File: config.mk
export PLATFORM = asap7
export DESIGN_NAME = uart_rx_frame
export DESIGN_NICKNAME = d
export VERILOG_FILES = /design/src/rtl/uart_rx_frame.sv
export SDC_FILE = /design/constraint.sdc
export NUM_CORES = 1
export LEC_CHECK = 0
export ABC_AREA = 1
export ABC_CLOCK_PERIOD_IN_PS = 510
export BUFFER_PORTS_ARGS = -buffer_cell BUFx4_ASAP7_75t_R
export CAP_MARGIN = 15
export CORE_AREA = 1 1 9.6 9.8
export CORNER = BC
export CTS_CLUSTER_SIZE = 40
export DETAILED_ROUTE_END_ITERATION = 6
export DIE_AREA = 0 0 10.6 10.8
export GPL_ROUTABILITY_DRIVEN = 0
export PLACE_DENSITY = 0.79
export REMOVE_ABC_BUFFERS = 1
export SLEW_MARGIN = 20
export SYNTH_ARGS = -nofsm -noshare
export SYNTH_HDL_FRONTEND = slang
export SYNTH_SLANG_ARGS = --single-unit
File: constraint.sdc
# times in ps, capacitances in fF
create_clock -name clk -period 510 [get_ports clk]
set_input_delay 51 -clock clk [delete_from_list [all_inputs] [get_ports clk]]
set_output_delay 51 -clock clk [all_outputs]
set_load 1 [all_outputs]
File: src/rtl/uart_rx_frame.sv
// Purpose: 16x-oversampled UART receiver (5-8 data bits, optional parity, 1/2 stop) with glitch-rejecting start detection.
// Latency: rx_valid rises 1 clk after the tick at phase 9 of the last stop bit.
// Backpressure: one-character holding register; a frame completing while it is full is dropped and flagged by overrun; rts_n mirrors rx_valid.
// Ports: clk/reset (async, active-high); rx serial in; data_bit_num/stop_bit_num/parity_en/parity_type frame format;
//        rx_ready consumer accept; rx_data/rx_valid/parity_error/framing_error held character; overrun drop pulse; rts_n flow control.
module uart_rx_frame #(
  parameter int CLK_DIV = 28
) (
  input  logic       clk,
  input  logic       reset,
  input  logic       rx,
  input  logic [1:0] data_bit_num,
  input  logic       stop_bit_num,
  input  logic       parity_en,
  input  logic       parity_type,
  input  logic       rx_ready,
  output logic [7:0] rx_data,
  output logic       rx_valid,
  output logic       parity_error,
  output logic       framing_error,
  output logic       overrun,
  output logic       rts_n
);

  localparam int CW = (CLK_DIV > 1) ? $clog2(CLK_DIV) : 1;

  typedef enum logic [2:0] {S_IDLE, S_START, S_DATA, S_PARITY, S_STOP} state_t;

  state_t       state, state_n;
  logic [CW-1:0] div_cnt;
  logic         tick;
  logic         rx_m, rx_s;
  logic [3:0]   phase;
  logic         s7, s8, maj;
  logic [2:0]   bit_idx;
  logic         stop_idx;
  logic         armed;
  logic [7:0]   shreg;
  logic [1:0]   cfg_nb;
  logic         cfg_sb, cfg_pe, cfg_pt;
  logic         perr, ferr;
  logic         mid, eob, last_data, done;

  assign tick      = (div_cnt == CW'(CLK_DIV - 1));
  assign mid       = tick && (phase == 4'd9);
  assign eob       = tick && (phase == 4'd15);
  // Last data bit index is N-1 = 4 + data_bit_num.
  assign last_data = (bit_idx == {1'b1, cfg_nb});
  // Sample at phase 9 is taken live from rx_s, so the vote uses it directly.
  assign maj       = (s7 & s8) | (s7 & rx_s) | (s8 & rx_s);

  always_ff @(posedge clk or posedge reset) begin
    if (reset) begin
      div_cnt <= '0;
      rx_m    <= 1'b1;
      rx_s    <= 1'b1;
    end else begin
      div_cnt <= tick ? '0 : div_cnt + CW'(1);
      rx_m    <= rx;
      rx_s    <= rx_m;
    end
  end

  always_ff @(posedge clk or posedge reset) begin
    if (reset) state <= S_IDLE;
    else       state <= state_n;
  end

  always_comb begin
    state_n = state;
    done    = 1'b0;
    case (state)
      S_IDLE:   if (tick && armed && !rx_s) state_n = S_START;
      S_START:  begin
        if (mid && maj)  state_n = S_IDLE;   // start bit did not hold low: glitch
        else if (eob)    state_n = S_DATA;
      end
      S_DATA:   if (eob && last_data) state_n = cfg_pe ? S_PARITY : S_STOP;
      S_PARITY: if (eob) state_n = S_STOP;
      S_STOP:   begin
        if (mid && (stop_idx == cfg_sb)) begin
          done    = 1'b1;
          state_n = S_IDLE;
        end
      end
      default:  state_n = S_IDLE;
    endcase
  end

  always_ff @(posedge clk or posedge reset) begin
    if (reset) begin
      phase    <= '0;
      s7       <= 1'b1;
      s8       <= 1'b1;
      bit_idx  <= '0;
      stop_idx <= 1'b0;
      armed    <= 1'b0;
      shreg    <= '0;
      cfg_nb   <= '0;
      cfg_sb   <= 1'b0;
      cfg_pe   <= 1'b0;
      cfg_pt   <= 1'b0;
      perr     <= 1'b0;
      ferr     <= 1'b0;
    end else begin
      if (state_n != state)                phase <= '0;
      else if (tick && (state != S_IDLE))  phase <= phase + 4'd1;

      if (tick && (state != S_IDLE) && (phase == 4'd7)) s7 <= rx_s;
      if (tick && (state != S_IDLE) && (phase == 4'd8)) s8 <= rx_s;

      // A line still low when a frame ends must go high before the next start counts.
      if ((state != S_IDLE) && (state_n == S_IDLE)) armed <= rx_s;
      else if ((state == S_IDLE) && rx_s)           armed <= 1'b1;

      case (state)
        S_START: if (mid && !maj) begin
          cfg_nb   <= data_bit_num;
          cfg_sb   <= stop_bit_num;
          cfg_pe   <= parity_en;
          cfg_pt   <= parity_type;
          shreg    <= '0;
          perr     <= 1'b0;
          ferr     <= 1'b0;
          bit_idx  <= '0;
          stop_idx <= 1'b0;
        end
        S_DATA: begin
          if (mid) shreg[bit_idx] <= maj;
          if (eob && !last_data) bit_idx <= bit_idx + 3'd1;
        end
        S_PARITY: if (mid) perr <= (maj != (cfg_pt ? ^shreg : ~^shreg));
        S_STOP: begin
          if (mid && !maj) ferr <= 1'b1;
          if (eob) stop_idx <= 1'b1;
        end
        default: ;
      endcase
    end
  end

  always_ff @(posedge clk or posedge reset) begin
    if (reset) begin
      rx_data       <= '0;
      rx_valid      <= 1'b0;
      parity_error  <= 1'b0;
      framing_error <= 1'b0;
      overrun       <= 1'b0;
      rts_n         <= 1'b1;
    end else begin
      overrun <= 1'b0;
      rts_n   <= rx_valid;
      if (done) begin
        if (!rx_valid || rx_ready) begin
          rx_data       <= shreg;
          parity_error  <= perr;
          framing_error <= ferr | ~maj;  // include the stop bit being decided now
          rx_valid      <= 1'b1;
        end else begin
          overrun <= 1'b1;
        end
      end else if (rx_valid && rx_ready) begin
        rx_valid <= 1'b0;
      end
    end
  end

endmodule

# Word level (Yosys, flattened, before mapping)
# Cells that the tools add are included.
[word_totals] register_bits=49 latchBits=0 mem_bits_rw=0 romBits=0 input_bits=9 output_inout_bits=13 n_memories=0
[classes] addsub=3 mul=0 div_mod_pow=0 n_lt_le_gt_ge=2 n_eq_ne=20 shifts=0 n_mux=37 n_bitwise=7 reduce_logical=40
[ops] op="3-bit two-way mux" n=9
[ops] op="1-bit logical AND" n=16
[ops] op="8-bit two-way mux" n=2
[ops] op="8-bit case mux with 2 select lines" n=1
[ops] op="1-bit two-way mux" n=15
[ops] op="3-bit case mux with 5 select lines" n=1
[ops] op="3-bit AND reduction" n=5
[ops] op="4-bit == test, second input constant" n=3
[ops] op="2-bit inequality test, second input constant" n=6
[ops] op="2-bit nonzero test" n=6
[ops] op="8-bit bitwise mux" n=1
[ops] op="4-bit two-way mux" n=2
[ops] op="8-bit XNOR reduction" n=1
[ops] op="8-bit parity" n=1
[ops] op="3-bit by 2-bit == test with 1-bit output, second input constant" n=2
[ops] op="3-bit zero test" n=2
[ops] op="1-bit case mux with 2 select lines" n=3
[ops] op="3-bit case mux with 2 select lines" n=1
[ops] op="2-bit AND reduction" n=3
[ops] op="5-bit by 1-bit adder with 5-bit output, second input constant" n=1
[ops] op="5-bit == test, second input constant" n=1
[ops] op="5-bit two-way mux" n=1
[ops] op="4-bit by 1-bit adder with 4-bit output, second input constant" n=1
[ops] op="4-bit by 3-bit == test with 1-bit output, second input constant" n=1
[ops] op="17 further kinds" n=24

# Longest topological paths before layout
# Gate-level depths: netlist of run 1.
[logic_depth] word_depth=9 ltp_mapped=12

# Least setup slack after synthesis of run 1
# OpenSTA, ideal clock, no wires.
[synth_timing] path_kind="register to register" from="register div_cnt[0]" to="register rx_data[5]" arrival_ps=213.8 required_ps=495.4 path_slack_ps=281.6 stages_incl_launch_ff=11 path_buffers=1 synth_period_minus_slack_ps=228.4 cell_sequence="DFFASRHQNx1 -> NOR2x2 -> NAND2x2 -> NOR2x2 -> NAND2x2 -> INVx1 -> AND3x1 -> OA21x2 -> BUFx6f -> NAND2x1 -> OA21x2"
[synth_between] elab_chain_cells=6
[synth_lines] element="from (decl)" line_no="30" rtl="logic [CW-1:0] div_cnt;"
[synth_lines] element="from (signal assigned)" line_no="58" rtl="div_cnt <= tick ? '0 : div_cnt + CW'(1);"
[synth_lines] element="5-bit == test" line_no="44" rtl="assign tick = (div_cnt == CW'(CLK_DIV - 1));"
[synth_lines] element="1-bit logical AND" line_no="45" rtl="assign mid = tick && (phase == 4'd9);"
[synth_lines] element="1-bit logical AND" line_no="81" rtl="if (mid && (stop_idx == cfg_sb)) begin"
[synth_lines] element="1-bit two-way mux" line_no="81"
[synth_lines] element="1-bit two-way mux" line_no="72" rtl="case (state)"
[synth_lines] element="2-bit AND reduction (no source line)"
[synth_lines] element="to (signal assigned)" line_no="155" rtl="rx_data <= shreg;"
[synth_lines] element="to (decl)" line_no="17" rtl="output logic [7:0] rx_data,"
# No other way between the ends.
# A chain may end at the register's enable or synchronous reset.

# Final worst setup path of run 1
[layout_timing] from="register div_cnt[0]" to="register rx_data[0]"
# The elaborated chain is that of the path after synthesis.

==> results of run 1 <==
-- worst max-delay path: stages (launching register included) --
cell and delay [ps]:
DFFASRHQNx1 64, NOR2x2 21, NAND2x2 15, NOR2x2 19, NAND2x2 26, INVx1 11
AND3x1 16, OA21x2 36, NAND2x1 16, OA21x2 17
-- final cells by class --
| cell class | count | area share [%] |
|---|---|---|
| Timing Repair Buffer | 22 | 4.57 |
| Clock inverter | 2 | 0.358 |
| Multi-Input combinational cell | 192 | 42.4 |
| Tap cell | 64 | 3.82 |
| Sequential cell | 49 | 38.0 |
| Inverter | 58 | 5.52 |
| Clock buffer | 6 | 0.896 |
| Tie cell | 49 | 4.39 |
-- metal layers --
metal | part of all wire, % | vias to the layer above
M1 | - | 1054
M4 | 7.3 | 14
M3 | 49 | 102
M5 | 2.0 | 0
M2 | 41 | 1430
M6 | 0 | 0
M7 | 0 | -
-- synth_stat cells --
cell type     n  area share [%]
INVx3         1            0.17
INVx2         2            0.27
AO21x1       15             3.1
AOI21x1      13             3.5
INVx8         1            0.34
BUFx3         2            0.41
MAJx2         1            0.31
AND2x2        4            0.82
DFFASRHQNx1  49              43
NAND2x1      34             7.0
BUFx2         1            0.17
OA21x2       12             2.9
NOR2x2        4             1.4
OR4x1         1            0.24
OR3x1         1            0.20
AND5x1        1            0.27
NOR3x1        8             3.0
XOR2x2       13             4.9
OA211x2       1            0.27
XNOR2x2       2            0.75
TIEHIx1       1            0.10
OAI21x1      23             6.3
AND3x1       17             3.5
NAND3x1       6             2.3
NOR2x1       31             6.3
AO32x1        2            0.55
NAND2x2       3             1.0
BUFx6f        3             1.0
INVx1        54             5.5
-- kinds of logic (layout without fill, tap and decap cells) --
logic type      after synthesis  count (layout)  share of synthesized area (%)
flops                        49              49                           43.5
other cells                   1              49                          0.102
compound gates               66              66                           16.6
fa+ha+maj                     1               1                          0.307
simple gates                110             110                           26.0
buf+inv                      64              88                           7.92
xor+xnor                     15              15                           5.63
-- power by group through the flow --
stage                     combinational, W  clock [W]  sequential, W
final                            0.0000132  0.0000657      0.0000869
after global routing             0.0000141  0.0000703      0.0000869
after CTS                        0.0000131  0.0000670      0.0000869
after detailed placement         0.0000131          0      0.0000897
after global placement           0.0000131          0      0.0000897
after floorplan                 0.00000977          0      0.0000897
-- through the flow --
| stage | util (%) | power, W | area (um^2) |
|---|---|---|---|
| floorplan | - | 0.0000995 | 44.1 |
| global placement | 65.4 | 0.000103 | 48.2 |
| detailed placement | 65.4 | 0.000103 | 48.2 |
| CTS | 66.3 | 0.000167 | 48.8 |
| global route | 66.3 | 0.000171 | 48.8 |
| finish | 66.3 | 0.000166 | 48.8 |
-- path summary, 6_finish.rpt --
path / start / end / slack [ps]
worst min register to register: rx_m$_DFF_PP1_ / rx_s$_DFF_PP1_ / 32
worst max-delay path: div_cnt[0]$_DFF_PP0_ / rx_data[0]$_DFFE_PP0P_ / 250
max in group asynchronous: reset / rts_n$_DFF_PP1_ / 384
worst min-delay path: rx / rx_m$_DFF_PP1_ / 9
min in group asynchronous: reset / phase[2]$_DFFE_PP0P_ / 35
worst max register to register: div_cnt[0]$_DFF_PP0_ / rx_data[0]$_DFFE_PP0P_ / 250
-- registers in the layout (all words and copies together) (netlist names) --
name and cells:
rx_data 8, rts_n 1, rx_valid 1, cfg_pe 1, cfg_sb 1, rx_s 1, perr 1, parity_error 1
cfg_nb 2, rx_m 1, framing_error 1, bit_idx 3, s7 1, cfg_pt 1, shreg 8, overrun 1
s8 1, armed 1, div_cnt 5, state 3, phase 4, ferr 1, stop_idx 1
==> summary.md, run 1 <==
| Metric | Value |
|---|---|
| Outcome | completed |
| CTS buffer count | 5 |
| Max Fclk | 3850 MHz |
| GRT busiest layer | M2 |
| Antenna Nets Post-Route | 0 |
| Clk slew on worst S/H paths | 33 ps |
| Internal power | 0.000108 W |
| Via count | 2600 |
| Register bit total from synthesis | 49 |
| Worst slew pin tran | 112 ps |
| Worst slack, placed | 257 ps |
| Port bufs | 21 |
| Post-CTS Resized | 0 |
| Sequential share of power | 52.4% |
| RSZ-0062 raised after global routing | false |
| # setup viols final | 0 |
| Critical path endpoint category | flop |
| GR Util M2 | 16.4% |
| Final setup TNS | 0 ps |
| Seq. cell area | 18.6 um^2 |
| Gr ovfl total | 0 |
| First-pass GRT wire length | 1040 um |
| Post-Syn Area per Cell | 0.140 um^2 |
| TritonCTS clock tree | built |
| Mapped Area | 42.7 um^2 |
| Min-Delay Path Depth | 1 |
| Most frequent cells in the layout | 54 x INVx1, 49 x DFFASRHQNx1, 49 x TIEHIx1 |
| Synth Warn # | 1 |
| Area of the multi-input gates | 20.7 um^2 |
| Longest Clk Path Bufs | 2 |
| Sw Ratio | 34.6% |
| Via density | 5.88 |
| Slew Viols, Final | 0 |
| CTS sink cnt | 49 |
| Peak supply drop | 1.06 mV |
| Core Rows | 32 |
| Final cycle utilization of the critical path | 51.0% |
| CP required | 539 ps |
| Num ports | 22 |
| Post-synthesis sequential area ratio | 43.5% |
| Wire length on M4 | 44 um |
| Clock Power Share | 39.6% |
| H-tree Lvls | 2 |
| Die height | 10.8 um |
| Die ar. | 114 um^2 |
| Layout overhead on the synthesized area | 14.3% |
| Post-CTS Setup Bufs | 0 |
| DRC | 0 |
| Routed wire per std cell | 1.37 um |
| Min Tclk post-route | 260 ps |
| Routed wl M3 | 299 um |
| Initial Utilization | 58.0% |
| Slew margin rel. | 65.2% |
| Total GRT Usage | 7.04% |
| Core area | 73.7 um^2 |
| Final hold violations | 0 |
| Clock Skew | 4.48 ps |
| Die W | 10.6 um |
| Commonest non-fill, non-tap cell in the layout | INVx1 |
| Layout Nets | 386 |
| Post-route insts no fill | 442 |
| Synth Instances | 306 |
| Root buf cell | BUFx2 |
| Share of layout cells above drive strength 1 | 19.6% |
| PwrDens | 3390 nW/um^2 |
| Netlist cell types | 29 |
| Hold WC Path Type | input pin to flop |
| Reg2Reg Depth | 9 |
| MaxCap Viol Count | 0 |
| M3 GRT Util | 14.3% |
| Critical path arrival | 289 ps |
| Initial DRC count | 34 |
| FILL cells | 411 |
| Crit path max fanout | 20 |
| Worst skew pair latency | 42 ps |
| Worst setup margin | 250 ps |
| M4 usage in global routing | 1.89% |
| Number of global-route vias before repair | 2392 |
| Sw power | 0.0000574 W |
| Hold Buf Count CTS | 0 |
| Post-Route WL | 605 um |
| Diode count | 0 |
| Hpwl dp | 500 um |
| Combinational cell fraction of total power | 8.0% |
| Startpoint Class | flop |
| Largest net degree at the start of global routing | 34 |
| Worst hold slack | 9.14 ps |
| Static Leak | 25.0 nW |
| Wire length on M2 | 249 um |
| Critical path class | flop to flop |
| Pre-antenna DRT Iters | 4 |
| Placed cell count | 434 |
(Power assumes the default switching activity.)
==> run 2, diff against run 1 <==
- ABC_AREA: 1 -> 0
- ABC_CLOCK_PERIOD_IN_PS: 510 -> 210
- CORE_AREA: 1 1 9.6 9.8 -> 1 1 9.7 9.9
- DIE_AREA: 0 0 10.6 10.8 -> 0 0 10.7 10.9
- PLACE_DENSITY: 0.79 -> 0.76
- clock period: 510 -> 210 ps (I/O delays scaled with it)
==> summary.md, run 2 <==
| Metric | Value |
|---|---|
| Hold path startpoint | rx (unchanged) |
| Failing checks | setup timing |
| Post-Route WL | 628 um (was 605 um) |
| Synth Warn # | 1 (unchanged) |
| Number of global-route vias before repair | 2461 (was 2392) |
| Reg2reg end | armed$_DFFE_PP0P_ (was rx_data[0]$_DFFE_PP0P_) |
| Initial DRC count | 75 (was 34) |
| Min-Delay Path Depth | 3 (was 1) |
| Slew margin rel. | 60.6% (was 65.2%) |
| Share of layout cells above drive strength 1 | 36.5% (was 19.6%) |
| Critical path endpoint category | flop (unchanged) |
| Crit path max fanout | 4 (was 20) |
| Final setup TNS | -20.8 ps (was 0 ps) |
| Die ar. | 117 um^2 (was 114 um^2) |
| Sw power | 0.000145 W (was 0.0000574 W) |
| CTS sink cnt | 49 (unchanged) |
| Ys async rst share | 100% (unchanged) |
| Share of the synthesized area in the top cell type | 47.2% (was 43.5%) |
| Die W | 10.7 um (was 10.6 um) |
| Port bufs | 21 (unchanged) |
| Hold EP | rx_m$_DFF_PP1_ (unchanged) |
| Slew Viols, Final | 0 (unchanged) |
| Sw Ratio | 31.9% (was 34.6%) |
| Most frequent cells after synthesis | 49 x DFFASRHQNx1, 34 x INVx1, 25 x NAND2x1 (was 54 x INVx1, 49 x DFFASRHQNx1, 34 x NAND2x1) |
| Largest net degree at the start of global routing | 19 (was 34) |
| DRC | 0 (unchanged) |
| CTS buffer count | 5 (unchanged) |
| Most common cell in the netlist | DFFASRHQNx1 (was INVx1) |
| # setup viols final | 10 (was 0) |
| Sequential share of power | 50.4% (was 52.4%) |
| Clock Power Share | 38.4% (was 39.6%) |
| Hpwl dp | 501 um (was 500 um) |
| FILL cells | 411 (unchanged) |
| Via count | 2727 (was 2600) |
| TritonCTS clock tree | built (unchanged) |
| Clk slew on worst S/H paths | 33 ps (about the same) |
| Startpoint Class | flop (unchanged) |
| PwrDens | 9170 nW/um^2 (was 3390 nW/um^2) |
| Root buf cell | BUFx2 (unchanged) |
| Post-synthesis sequential area ratio | 47.2% (was 43.5%) |
| Critical path arrival | 263 ps (was 289 ps) |
| First-pass GRT wire length | 1060 um (was 1040 um) |
| Worst reg2reg setup slack | -13 ps (was 250 ps) |
| RSZ-0062 raised after global routing | true (was false) |
| Diode count | 0 (unchanged) |
| Leading area contributor after synthesis | DFFASRHQNx1 (unchanged) |
| Finished Core Util | 66.6% (was 66.3%) |
| Netlist cell types | 37 (was 29) |
| Register bit total from synthesis | 49 (unchanged) |
| Total GRT Usage | 6.93% (was 7.04%) |
| Reg2Reg Depth | 6 (was 9) |
| Hold WC Path Type | input pin to flop (unchanged) |
| Worst skew pair latency | 42 ps (about the same) |
| CP required | 250 ps (was 539 ps) |
| Initial Utilization | 52.7% (was 58.0%) |
| Synth Flop Type | DFFASRHQNx1 (unchanged) |
| Longest Clk Path Bufs | 2 (unchanged) |
| Gr ovfl total | 0 (unchanged) |
| Core area | 74.6 um^2 (was 73.7 um^2) |
| Final hold violations | 0 (unchanged) |
| Core Rows | 32 (unchanged) |
| Layout overhead on the synthesized area | 26.4% (was 14.3%) |
| Top cells by area, synth | DFFASRHQNx1 47%, NAND2x1 5.6%, OA21x2 4.7% (was DFFASRHQNx1 43%, NAND2x1 7.0%, NOR2x1 6.3%) |
| Worst slack, placed | -10.1 ps (was 257 ps) |
| Routed wire per std cell | 1.40 um (was 1.37 um) |
| Num ports | 22 (unchanged) |
| Max Fclk | 4480 MHz (was 3850 MHz) |
| Post-Syn Area per Cell | 0.146 um^2 (was 0.140 um^2) |
| H-tree Lvls | 2 (unchanged) |
| Layout Nets | 394 (was 386) |
| Combinational cell fraction of total power | 11.3% (was 8.0%) |
| Mapped Area | 39.4 um^2 (was 42.7 um^2) |
| Peak supply drop | 2.61 mV (was 1.06 mV) |
| Antenna Nets Post-Route | 0 (unchanged) |
| Worst setup margin | -13.1 ps (was 250 ps) |
| Synth Instances | 269 (was 306) |
| Die height | 10.9 um (was 10.8 um) |
| Static Leak | 28.2 nW (was 25.0 nW) |
| Worst slew pin tran | 126 ps (was 112 ps) |
| Min Tclk post-route | 223 ps (was 260 ps) |
| Worst setup path startpoint | div_cnt[3]$_DFF_PP0_ (was div_cnt[0]$_DFF_PP0_) |
| Most frequent cells in the layout | 49 x DFFASRHQNx1, 49 x TIEHIx1, 39 x BUFx3 (was 54 x INVx1, 49 x DFFASRHQNx1, 49 x TIEHIx1) |
| MaxCap Viol Count | 0 (unchanged) |
| Clock Skew | 4.28 ps (was 4.48 ps) |
| Pre-antenna DRT Iters | 3 (was 4) |
| Outcome | complete, but fails checks (was completed) |
| Final cycle utilization of the critical path | 106% (was 51.0%) |
| Via density | 6.06 (was 5.88) |
| Internal power | 0.000311 W (was 0.000108 W) |
| FF-to-FF Start | div_cnt[3]$_DFF_PP0_ (was div_cnt[0]$_DFF_PP0_) |
| Biggest regs | rx_data (8), shreg (8), div_cnt (5) (unchanged) |
| Critical path class | flop to flop (unchanged) |
run 2: changes by cell type in the layout (fill, tap and decap cells not counted), moves of 9 or more:
cell and delta:
OAI21x1 -12, AOI21x1 -10, NAND2x1 -10, BUFx3 +38, XNOR2x2 +9, OR3x1 +13, NOR2x1 -23, INVx1 -20
run 2: cell families after synthesis:
family	after synthesis	share of synthesized area, %
AOI/OAI and AO/OA	60	16.5
buffers and inverters	46	6.26
DFF	49	47.2
and+or+nand+nor	96	23.1
xor gates and xnor gates	16	6.52
other	1	0.111
adders and majority gates	1	0.333
run 2: repair_timing:
item                                    CTS  global route
endpoints found under the setup margin   14            18
setup buffers                             0             5
gates cloned                              1             0
pin swaps                                 8            13
endpoints found under the hold margin     7             0
hold buffers                              8             0
resized for setup                         4             1
run 2: metrics by stage:
step	instance area, um^2	power (W)	std cells	hold WS, ps
floorplan	40.7	0.000266	308	11.0
global placement	47.8	0.000284	428	27.3
detailed placement	47.8	0.000284	428	27.3
CTS	49.2	0.000457	445	2.46
global route	49.7	0.000472	450	1.08
finish	49.7	0.000456	450	3.05
run 2: worst max path at each step:
stage                         to  slack (ps)
2_1_floorplan  armed$_DFFE_PP0P_         -21
3_3_place_gp   armed$_DFFE_PP0P_          -7
3_5_place_dp   armed$_DFFE_PP0P_         -10
4_1_cts        armed$_DFFE_PP0P_         -14
5_1_grt        armed$_DFFE_PP0P_         -17
6_report       armed$_DFFE_PP0P_         -13
run 2: power by group through the flow:
stage                     sequential (W)  combinational [W]  clock, W
final                           0.000230          0.0000514  0.000175
after global routing            0.000230          0.0000549  0.000187
after CTS                       0.000230          0.0000508  0.000177
after detailed placement        0.000237          0.0000475         0
after global placement          0.000237          0.0000471         0
after floorplan                 0.000237          0.0000296         0
run 2: critical path: stages, from the launching register on:
cell and delay [ps]:
DFFASRHQNx1 48, OR3x1 29, OR5x1 39, AO222x2 34
OR3x1 21, OR4x1 22, OA211x2 27
run 2: layer usage:
metal,wire length (um),GRT usage (%)
M7,0,0
M5,11,1.84
M2,236,15.7
M3,327,14.1
M4,53,2.16
M6,0,0
run 2: area by class of cell:
type	instances	area (um^2)	share of cell area, %
Tap cell	64	1.87	3.75
Sequential cell	49	18.6	37.3
Tie cell	49	2.14	4.31
Clock inverter	2	0.160	0.322
Timing Repair Buffer	70	6.43	12.9
Inverter	37	1.68	3.37
Multi-Input combinational cell	173	18.3	36.9
Clock buffer	6	0.539	1.08
==> run 3, diff against run 2 <==
- BUFFER_PORTS_ARGS: -buffer_cell BUFx4_ASAP7_75t_R -> -buffer_cell BUFx2_ASAP7_75t_R
==> summary.md, run 3 (synthesized netlist as in run 2, its figures left out) <==
| Metric | Value |
|---|---|
| Worst slew pin tran | 125 ps (was 126 ps) |
| Slew Viols, Final | 0 (unchanged) |
| Initial Utilization | 52.7% (unchanged) |
| Hpwl dp | 503 um (was 501 um) |
| Clk slew on worst S/H paths | 34 ps (was 33 ps) |
| Min Tclk post-route | 219 ps (was 223 ps) |
| CTS buffer count | 5 (unchanged) |
| Final setup TNS | -21.3 ps (was -20.8 ps) |
| Die height | 10.9 um (unchanged) |
| Sw Ratio | 31.9% (about the same) |
| First-pass GRT wire length | 1050 um (was 1060 um) |
| Worst skew pair latency | 44 ps (was 42 ps) |
| Clock Skew | 5.22 ps (was 4.28 ps) |
| Num ports | 22 (unchanged) |
| Critical path class | flop to flop (unchanged) |
| Internal power | 0.000322 W (was 0.000311 W) |
| Slew margin rel. | 61.1% (was 60.6%) |
| Clock Power Share | 40.6% (was 38.4%) |
| Post-route insts no fill | 456 (was 450) |
| Die W | 10.7 um (unchanged) |
| Startpoint Class | flop (unchanged) |
| Critical path arrival | 259 ps (was 263 ps) |
| Total GRT Usage | 6.86% (was 6.93%) |
| Core Rows | 32 (unchanged) |
| Sequential share of power | 48.5% (was 50.4%) |
| Critical path endpoint category | flop (unchanged) |
| Placed cell count | 427 (was 428) |
| Static Leak | 28.3 nW (was 28.2 nW) |
| Wire length on M4 | 54 um (was 53 um) |
| PwrDens | 9460 nW/um^2 (was 9170 nW/um^2) |
| Initial DRC count | 74 (was 75) |
| Layout Nets | 400 (was 394) |
| Die ar. | 117 um^2 (unchanged) |
| Outcome | complete, but fails checks (unchanged) |
| Longest Clk Path Bufs | 2 (unchanged) |
| Root buf cell | BUFx2 (unchanged) |
| Power Total | 0.000473 W (was 0.000456 W) |
| RSZ-0062 raised after global routing | true (unchanged) |
| Core area | 74.6 um^2 (unchanged) |
| Largest net degree at the start of global routing | 20 (was 19) |
| Failing checks | setup timing (unchanged) |
| Reg2Reg Depth | 6 (unchanged) |
| Peak supply drop | 3.45 mV (was 2.61 mV) |
| Worst hold slack | 1.74 ps (was 3.05 ps) |
| Biggest regs | rx_data (8), shreg (8), div_cnt (5) (unchanged) |
| Wire length on M2 | 253 um (was 236 um) |
| H-tree Lvls | 2 (unchanged) |
| Final cycle utilization of the critical path | 104% (was 106%) |
| Diode count | 0 (unchanged) |
| Max Fclk | 4570 MHz (was 4480 MHz) |
| Number of global-route vias before repair | 2415 (was 2461) |
| CP required | 250 ps (about the same) |
| Crit path max fanout | 4 (unchanged) |
| Layout overhead on the synthesized area | 27.1% (was 26.4%) |
| Antenna Nets Post-Route | 0 (unchanged) |
| Sw power | 0.000151 W (was 0.000145 W) |
| Via density | 6.17 (was 6.06) |
| Combinational cell fraction of total power | 10.9% (was 11.3%) |
| Routed wire per std cell | 1.41 um (was 1.40 um) |
| Via count | 2813 (was 2727) |
| # setup viols final | 5 (was 10) |
| Worst setup margin | -8.73 ps (was -13.1 ps) |
| Routed wl M3 | 324 um (was 327 um) |
| Pre-antenna DRT Iters | 3 (unchanged) |
| Most frequent cells in the layout | 49 x DFFASRHQNx1, 49 x TIEHIx1, 40 x BUFx2 (was 49 x DFFASRHQNx1, 49 x TIEHIx1, 39 x BUFx3) |
| CTS sink cnt | 49 (unchanged) |
| MaxCap Viol Count | 0 (unchanged) |
| TritonCTS clock tree | built (unchanged) |
| Hold WC Path Type | input pin to async pin (was input pin to flop) |
| Port bufs | 21 (unchanged) |
| FILL cells | 380 (was 411) |
| Final hold violations | 0 (unchanged) |
| Share of layout cells above drive strength 1 | 38.3% (was 36.5%) |
| DRC | 0 (unchanged) |
| Post-Route WL | 642 um (was 628 um) |
| Gr ovfl total | 0 (unchanged) |
[run 3: changes by cell type in the layout (fill, tap and decap cells not counted)]
cell | before | now
BUFx3 | 39 | 34
BUFx6f | 2 | 7
NAND2x1 | 24 | 23
BUFx2 | 13 | 40
BUFx4 | 21 | 0
BUFx8 | 1 | 0
AND3x2 | 1 | 3
INVx3 | 2 | 1
INVx5 | 0 | 1
NAND2x2 | 1 | 2
BUFx12 | 0 | 1
AND3x1 | 11 | 9
[run 3: final cells by class]
type	instances	area (um^2)	area share, %
flip-flops and latches	49	18.6	37.1
repair buffers	76	6.55	13.1
tie cells	49	2.14	4.28
well taps	64	1.87	3.73
inverters	37	1.68	3.35
clock buffers	6	0.598	1.19
clock inverters	2	0.190	0.379
multi-input cells	173	18.4	36.8
[run 3: routing by layer]
metal,track usage [%],vias to the layer above,part of all wire (%)
M7,0,-,0
M3,13.6,121,50
M4,2.13,11,8.4
M2,16.4,1581,39
M1,-,1100,-
M6,0,0,0
M5,1.42,0,1.4
[run 3: final timing paths]
| kind | slack (ps) | endpoint | from |
|---|---|---|---|
| setup / recovery | -9 | armed$_DFFE_PP0P_ | div_cnt[1]$_DFF_PP0_ |
| hold / removal | 2 | rx_valid$_DFFE_PP0P_ | reset |
| setup reg to reg | -9 | armed$_DFFE_PP0P_ | div_cnt[1]$_DFF_PP0_ |
| hold reg to reg | 32 | rx_s$_DFF_PP1_ | rx_m$_DFF_PP1_ |
| max in group asynchronous | 138 | state[2]$_DFF_PP0_ | reset |
| min in group clk | 3 | overrun$_DFF_PP0_ | rx_ready |
[run 3: timing repair]
action                                  4_1_cts  5_1_grt
hold buffers                                  9        5
endpoints found under the setup margin       17       12
setup buffers                                 4        2
pin swaps                                    11        8
cloned                                        0        1
gates resized for setup                       2        8
endpoints found under the hold margin         7        5
[run 3: critical path, cell delays in order (launching register included)]
cell         delay, ps
DFFASRHQNx1         48
OR3x1               29
OR5x1               37
AO222x2             34
OR3x1               21
OR4x1               22
OA211x2             25
[run 3: power by group through the flow]
stage | sequential (W) | combinational [W] | clock, W
finish | 0.000230 | 0.0000515 | 0.000192
global route | 0.000230 | 0.0000546 | 0.000204
CTS | 0.000230 | 0.0000483 | 0.000194
detailed placement | 0.000237 | 0.0000429 | 0
global placement | 0.000237 | 0.0000424 | 0
floorplan | 0.000237 | 0.0000296 | 0
[run 3: per-stage QoR]
step,utilization (%),instance area [um^2],setup WS [ps]
2_1_floorplan,-,40.7,-21.1
3_3_place_gp,63.4,47.3,-7.42
3_5_place_dp,63.4,47.3,-10.5
4_1_cts,65.9,49.2,-9.85
5_1_grt,67.0,50.0,-11.1
6_report,67.0,50.0,-8.73
